`config.mk`:
```
export PLATFORM = asap7
export DESIGN_NAME = addr_map_cfg_flat
export DESIGN_NICKNAME = d
export VERILOG_FILES = /design/src/rtl/addr_map_cfg_if.sv /design/src/rtl/addr_map_cfg.sv /design/src/flat_wrapper.sv
export SDC_FILE = /design/constraint.sdc
export NUM_CORES = 2
export LEC_CHECK = 0
export ABC_AREA = 1
export BUFFER_PORTS_ARGS = -buffer_cell BUFx4_ASAP7_75t_R
export CAP_MARGIN = 15
export CORE_MARGIN = 2
export CORE_UTILIZATION = 65
export CORNER = BC
export CTS_CLUSTER_DIAMETER = 10
export DETAILED_ROUTE_END_ITERATION = 6
export GPL_ROUTABILITY_DRIVEN = 0
export PLACE_DENSITY_LB_ADDON = 0.1
export SLEW_MARGIN = 10
export SYNTH_ARGS = -nofsm -noshare
export SYNTH_HDL_FRONTEND = slang
export SYNTH_SLANG_ARGS = --single-unit
```
`constraint.sdc`:
```
# times in ps, capacitances in fF
create_clock -name clk_i -period 690 [get_ports clk_i]
set_clock_uncertainty 20 [all_clocks]
set_input_delay 34.5 -clock clk_i [delete_from_list [all_inputs] [get_ports clk_i]]
set_output_delay 34.5 -clock clk_i [all_outputs]
set_load 0.5 [all_outputs]
```
`src/rtl/addr_map_cfg_if.sv`:
```
// addr_map_cfg_if: register-bus request/response between a config master and addr_map_cfg
interface addr_map_cfg_if;
  logic        valid;
  logic        ready;
  logic        write;
  logic [63:0] addr;
  logic [31:0] wdata;
  logic [3:0]  wstrb;
  logic [31:0] rdata;
  logic        error;
  modport master (output valid, write, addr, wdata, wstrb, input ready, rdata, error);
  modport slave (input valid, write, addr, wdata, wstrb, output ready, rdata, error);
endinterface

```
`src/rtl/addr_map_cfg.sv`:
```
// addr_map_cfg: shadow/active address-map table with validated, quiesced atomic commit
module addr_map_cfg #(
  parameter int unsigned NumRules = 4,
  parameter int unsigned NumMstPorts = 4,
  localparam int unsigned PortW = (NumMstPorts > 1) ? $clog2(NumMstPorts) : 1,
  localparam int unsigned KW = (NumRules > 1) ? $clog2(NumRules) : 1,
  parameter logic [NumRules-1:0][159:0] ResetMap = '0
) (
  input  logic                       clk_i,
  input  logic                       rst_i,
  addr_map_cfg_if.slave              reg_bus,
  output logic [NumRules-1:0][159:0] addr_map_o,
  output logic                       en_default_mst_port_o,
  output logic [PortW-1:0]           default_mst_port_o,
  output logic                       quiesce_req_o,
  input  logic                       quiesce_ack_i,
  output logic [7:0]                 map_gen_o
);
  typedef enum logic [1:0] {IDLE, CHECK, QUIESCE, APPLY} state_e;
  state_e state_q;
  logic [NumRules-1:0][159:0] sh_q, act_q;
  logic sh_en_q, act_en_q, err_q, locked_q, qreq_q;
  logic [7:0] sh_port_q, act_port_q, gen_q;
  logic [KW-1:0] k_q, ri;
  logic [5:0] err_rule_q;
  logic [11:0] a;
  logic [7:0] boff;
  logic [31:0] rule_rd, wmask;
  logic [159:0] cur;
  logic is_rule, is_ctrl, is_stat, is_dflt, busy, bad, wr_ok, last, rule_bad, dflt_bad;
  logic unused_ok;
  assign a = reg_bus.addr[11:0];
  assign ri = a[5 +: KW];
  assign is_rule = !a[11] && 32'(a[10:5]) < NumRules && a[4:2] <= 3'd4 && a[1:0] == 2'b0;
  assign is_ctrl = a == 12'h800;
  assign is_stat = a == 12'h804;
  assign is_dflt = a == 12'h808;
  // rule word layout inside the packed {idx, start_addr, end_addr} entry
  assign boff = a[4:2] == 3'd0 ? 8'd64 : a[4:2] == 3'd1 ? 8'd96 : a[4:2] == 3'd2 ? 8'd0 :
                a[4:2] == 3'd3 ? 8'd32 : 8'd128;
  assign rule_rd = sh_q[ri][boff +: 32];
  assign wmask = {{8{reg_bus.wstrb[3]}}, {8{reg_bus.wstrb[2]}}, {8{reg_bus.wstrb[1]}}, {8{reg_bus.wstrb[0]}}};
  assign busy = state_q != IDLE;
  assign bad = !(is_rule || is_ctrl || is_stat || is_dflt) ||
               (reg_bus.write && (busy || locked_q || is_stat));
  assign wr_ok = reg_bus.valid && reg_bus.write && !bad;
  assign reg_bus.ready = reg_bus.valid;
  assign reg_bus.error = reg_bus.valid && bad;
  assign reg_bus.rdata = is_rule ? rule_rd :
                         is_stat ? {18'b0, err_rule_q, 5'b0, locked_q, err_q, busy} :
                         is_dflt ? {16'b0, sh_port_q, 7'b0, sh_en_q} : '0;
  assign cur = sh_q[k_q];
  assign last = k_q == KW'(NumRules - 1);
  assign rule_bad = cur[127:64] > cur[63:0] || cur[159:128] >= NumMstPorts;
  assign dflt_bad = sh_en_q && 32'(sh_port_q) >= NumMstPorts;
  always_ff @(posedge clk_i) begin
    if (rst_i) begin
      state_q <= IDLE;
      sh_q <= ResetMap;
      act_q <= ResetMap;
      sh_en_q <= 1'b0;
      sh_port_q <= '0;
      act_en_q <= 1'b0;
      act_port_q <= '0;
      err_q <= 1'b0;
      err_rule_q <= '0;
      locked_q <= 1'b0;
      qreq_q <= 1'b0;
      gen_q <= '0;
      k_q <= '0;
    end else begin
      if (wr_ok && is_rule) sh_q[ri][boff +: 32] <= (rule_rd & ~wmask) | (reg_bus.wdata & wmask);
      if (wr_ok && is_dflt && reg_bus.wstrb[0]) sh_en_q <= reg_bus.wdata[0];
      if (wr_ok && is_dflt && reg_bus.wstrb[1]) sh_port_q <= reg_bus.wdata[15:8];
      if (wr_ok && is_ctrl && reg_bus.wstrb[0] && reg_bus.wdata[1]) locked_q <= 1'b1;
      case (state_q)
        IDLE: if (wr_ok && is_ctrl && reg_bus.wstrb[0] && reg_bus.wdata[0]) begin
          state_q <= CHECK;
          err_q <= 1'b0;
          k_q <= '0;
        end
        CHECK: if (rule_bad || (last && dflt_bad)) begin
          err_q <= 1'b1;
          err_rule_q <= rule_bad ? 6'(k_q) : 6'd63;
          state_q <= IDLE;
        end else if (last) begin
          state_q <= QUIESCE;
          qreq_q <= 1'b1;
        end else k_q <= k_q + 1'b1;
        QUIESCE: if (quiesce_ack_i) state_q <= APPLY;
        APPLY: begin
          act_q <= sh_q;
          act_en_q <= sh_en_q;
          act_port_q <= sh_port_q;
          gen_q <= gen_q + 8'd1;
          qreq_q <= 1'b0;
          state_q <= IDLE;
        end
        default: state_q <= IDLE;
      endcase
    end
  end
  assign addr_map_o = act_q;
  assign en_default_mst_port_o = act_en_q;
  assign default_mst_port_o = act_port_q[PortW-1:0];
  assign quiesce_req_o = qreq_q;
  assign map_gen_o = gen_q;
  assign unused_ok = ^{reg_bus.addr[63:12], act_port_q[7:PortW]};
endmodule
```
`src/flat_wrapper.sv`:
```
// flat-port wrapper written by rule: the top's interface ports become plain ports
module addr_map_cfg_flat 
#(
  parameter int unsigned NumRules = 4,
  parameter int unsigned NumMstPorts = 4,
  localparam int unsigned PortW = (NumMstPorts > 1) ? $clog2(NumMstPorts) : 1,
  localparam int unsigned KW = (NumRules > 1) ? $clog2(NumRules) : 1,
  parameter logic [NumRules-1:0][159:0] ResetMap = '0
)
  (clk_i, rst_i, addr_map_o, en_default_mst_port_o, default_mst_port_o, quiesce_req_o, quiesce_ack_i, map_gen_o, reg_bus_valid, reg_bus_write, reg_bus_addr, reg_bus_wdata, reg_bus_wstrb, reg_bus_ready, reg_bus_rdata, reg_bus_error);
  addr_map_cfg_if reg_bus_i ();
  input  logic clk_i;
  input  logic rst_i;
  output logic [NumRules-1:0][159:0] addr_map_o;
  output logic en_default_mst_port_o;
  output logic [PortW-1:0] default_mst_port_o;
  output logic quiesce_req_o;
  input  logic quiesce_ack_i;
  output logic [7:0] map_gen_o;
  input wire logic [$bits(reg_bus_i.valid)-1:0] reg_bus_valid;
  input wire logic [$bits(reg_bus_i.write)-1:0] reg_bus_write;
  input wire logic [$bits(reg_bus_i.addr)-1:0] reg_bus_addr;
  input wire logic [$bits(reg_bus_i.wdata)-1:0] reg_bus_wdata;
  input wire logic [$bits(reg_bus_i.wstrb)-1:0] reg_bus_wstrb;
  output wire logic [$bits(reg_bus_i.ready)-1:0] reg_bus_ready;
  output wire logic [$bits(reg_bus_i.rdata)-1:0] reg_bus_rdata;
  output wire logic [$bits(reg_bus_i.error)-1:0] reg_bus_error;
  assign reg_bus_i.valid = reg_bus_valid;
  assign reg_bus_i.write = reg_bus_write;
  assign reg_bus_i.addr = reg_bus_addr;
  assign reg_bus_i.wdata = reg_bus_wdata;
  assign reg_bus_i.wstrb = reg_bus_wstrb;
  assign reg_bus_ready = reg_bus_i.ready;
  assign reg_bus_rdata = reg_bus_i.rdata;
  assign reg_bus_error = reg_bus_i.error;
  addr_map_cfg #(.NumRules(NumRules), .NumMstPorts(NumMstPorts), .ResetMap(ResetMap)) u_core (.clk_i(clk_i), .rst_i(rst_i), .reg_bus(reg_bus_i), .addr_map_o(addr_map_o), .en_default_mst_port_o(en_default_mst_port_o), .default_mst_port_o(default_mst_port_o), .quiesce_req_o(quiesce_req_o), .quiesce_ack_i(quiesce_ack_i), .map_gen_o(map_gen_o));
endmodule
```
==> results.ini <==
[timing]
relSlewSlack_pct=-8.05
final_hold_viol_count=0
max_freq_mhz=1750
period_minus_slack_ps=570
fin_setup_tns_ps=0
tightest_slew_ps=346
finalCritPeriodShare_pct=82.6
drv_slew=53
setup_viol=0
rsz0062_at_grt=no

[placed_design]
portBuffers=738
dp_hpwl_um=27500

[setup_path]
critical_path.cell_chain=INVx6 -> BUFx6f -> NOR2x1 -> OAI21x1 -> NAND2x1 -> XOR2x2 -> NOR2x1 -> NAND2x2 -> NOR2x1 -> NAND2x1 -> NOR2x2 -> NAND2x2 -> NOR2x2 -> AOI21x1 -> NOR2x1 -> AOI21x1 -> INVx2 -> AOI211x1
cpPeakStageDelay_ps=105
crit_path_start_kind=register
cp-end-kind=register
worstPathRequired_ps=745
slowest_stage=DFFHQNx3
crit_family=simple AND/OR/NAND/NOR gates
critPathMostFrequentCell=NOR2x1
crit_path_max_fanout=49
critPathBufInv=3
worst-setup-path-type=register to register
worstPathArrival_ps=625

[floorplan]
start_util_pct=65.8
chipWidth_um=43.0
ioPinCount=791
rows=143
core_sq_um=1500
die_area_sq_um=1850
chipHeight_um=43.0

[run_status]
status=complete, but fails checks
violations=max-slew violations

[drt]
drtIter0Drc=2289
num_vias=78100
wl_per_cell_um=4.15
drc=0
wl_um=36000
ant_nets=0
vias_per_cell=9.00
dr.pass1.iters=6

[power]
vdd_drop_max_v=0.00393
p_leak_uw=0.739
switching_share_pct=27.3
clkPwrFrac_pct=34.8
powerDensity_nw_per_um2=6000
comb_power_share_pct=16.9
p_switching_uw=1760
p_seq_share_pct=48.3
power.internal_uw=4690

[logic_synthesis]
async_reset_ff_share_pct=0
synth_top_area_share_pct=38.6
synth_cells=7898
syn_nets=8003
syn_area_per_cell_sq_um=0.125
synth.distinct_cells=43
synth-seq-cells=1310
synthTopCellsByArea=DFFHQNx1, NAND2x1, OA21x2
yosysTopAreaCell=DFFHQNx1
seq_area_frac_synth_pct=38.6
syn_area_sq_um=989
ys.warnings.count=1
synth_ff_type=DFFHQNx1

[final_layout]
diodes=0
most-common-layout-cells=DFFHQNx1, INVx1, NAND2x1, BUFx4, OA21x2
syn2layout_area_growth_pct=8.77
fin_nets=8370
layout.cells.most_common=DFFHQNx1
final_layout_size_suffix_gt1_share_pct=32.2
utilization_pct=71.5

[cts]
tritoncts=built
cts_num_sinks=1310
cts_htree_levels=3
clk_pin_slew_ps=18
cts-root-buf=BUFx8
clock_latency_ps=90
cts_max_path_buffers=3
numCtsBuffers=68

[global_route]
grt_overflow=0
grt_max_degree=139
grt_first_pass_wirelength_um=47900
first_global_vias=66400
grt_usage_pct=22.2

[min_path]
hold_class=input port to register

[job]
maxCapViolations=0

-- cell families (layout without fill, tap and decap cells) --
family / after synthesis / after routing / share of synthesized area [%]
AOI/OAI and AO/OA: 3013 / 3013 / 34.1
xor gates and xnor gates: 84 / 84 / 1.38
buffers and inverters: 1794 / 2210 / 10.4
DFF: 1310 / 1310 / 38.6
and+or+nand+nor: 1697 / 1697 / 15.5
-- power groups by stage --
| stage | Clock, uW | Combinational, uW | Sequential (uW) |
|---|---|---|---|
| after floorplan | 0 | 729 | 3210 |
| final | 2240 | 1090 | 3110 |
| after global placement | 0 | 1020 | 3220 |
| after detailed placement | 0 | 1040 | 3220 |
| after CTS | 2210 | 1060 | 3120 |
| after global routing | 2290 | 1110 | 3120 |
-- flip-flops by register name (all words and copies together), names as in the netlist --
register,cells
u_core.sh_port_q,8
u_core.sh_en_q,1
u_core.map_gen_o,8
u_core.act_port_q,2
u_core.quiesce_req_o,1
u_core.state_q,2
u_core.err_rule_q,3
u_core.k_q,2
u_core.err_q,1
u_core.addr_map_o,640
u_core.locked_q,1
u_core.en_default_mst_port_o,1
u_core.sh_q,640
-- metrics by stage --
stage | total power [uW] | hold slack (ps) | setup WS [ps] | cells | instance area (sq um)
global placement | 4240 | 15.9 | 157 | 8453 | 1030
finish | 6450 | 5.12 | 120 | 8672 | 1080
floorplan | 3940 | 15.1 | 342 | 7898 | 989
global route | 6520 | 4.45 | 117 | 8672 | 1080
CTS | 6390 | 0.144 | 150 | 8672 | 1080
detailed placement | 4260 | 16.2 | 152 | 8467 | 1040
-- cell usage after synthesis, types with 3 or more instances --
cell / number
NAND3x1: 15
OR3x1: 4
DFFHQNx1: 1310
OA21x2: 705
NAND2x2: 26
NOR2x1: 549
AO21x1: 466
AOI221x1: 9
BUFx4: 6
BUFx2: 584
BUFx6f: 24
BUFx4f: 14
OA22x2: 78
INVx1: 1117
OR4x1: 3
AO32x1: 19
AND3x1: 58
AO221x1: 63
NOR3x1: 8
OR2x2: 15
OAI21x1: 358
OR5x1: 14
XOR2x2: 44
BUFx3: 29
AO22x1: 23
AND5x1: 19
AND4x1: 15
OA221x2: 3
OAI22x1: 70
XNOR2x1: 7
XNOR2x2: 31
NOR2x2: 6
NAND2x1: 915
AND2x2: 50
OA211x2: 612
BUFx12f: 8
AOI22x1: 48
BUFx5: 9
AOI21x1: 558
-- area by class of cell --
class	count	area, sq um
clock buffers	102	27.2
clock inverters	17	4.05
fillers	7767	428
inverters	1120	49.2
multi-input cells	4794	504
flip-flops and latches	1310	382
well taps	358	10.4
repair buffers	971	98.6
-- what timing repair did --
item / CTS / global route
endpoints found under the hold margin: 263 / 0
hold buffers: 86 / 0
resized for setup: 0 / 0
setup buffers: 0 / 0
-- worst min-delay path, stage by stage --
cell,delay [ps]
BUFx4,15
AO21x1,14
BUFx3,29
OAI21x1,18
AOI21x1,7
-- final timing paths --
check | start | to | slack (ps) | cells after the start
min | reg_bus_wdata[25] | u_core.sh_q[473] | 5 | 5
max reg2reg | u_core.k_q[0] | u_core.err_rule_q[4] | 120 | 18
max | u_core.k_q[0] | u_core.err_rule_q[4] | 120 | 18
min reg2reg | u_core.addr_map_o[145] | u_core.addr_map_o[145] | 16 | 1
-- layer usage --
| layer | GRT usage, % | wire length (um) |
|---|---|---|
| M6 | 0.409 | 146 |
| M5 | 13.4 | 3570 |
| M7 | 0.689 | 128 |
| M2 | 41.2 | 9410 |
| M4 | 14.3 | 7030 |
| M3 | 40.9 | 15700 |
Power figures use the tool's default switching activity.
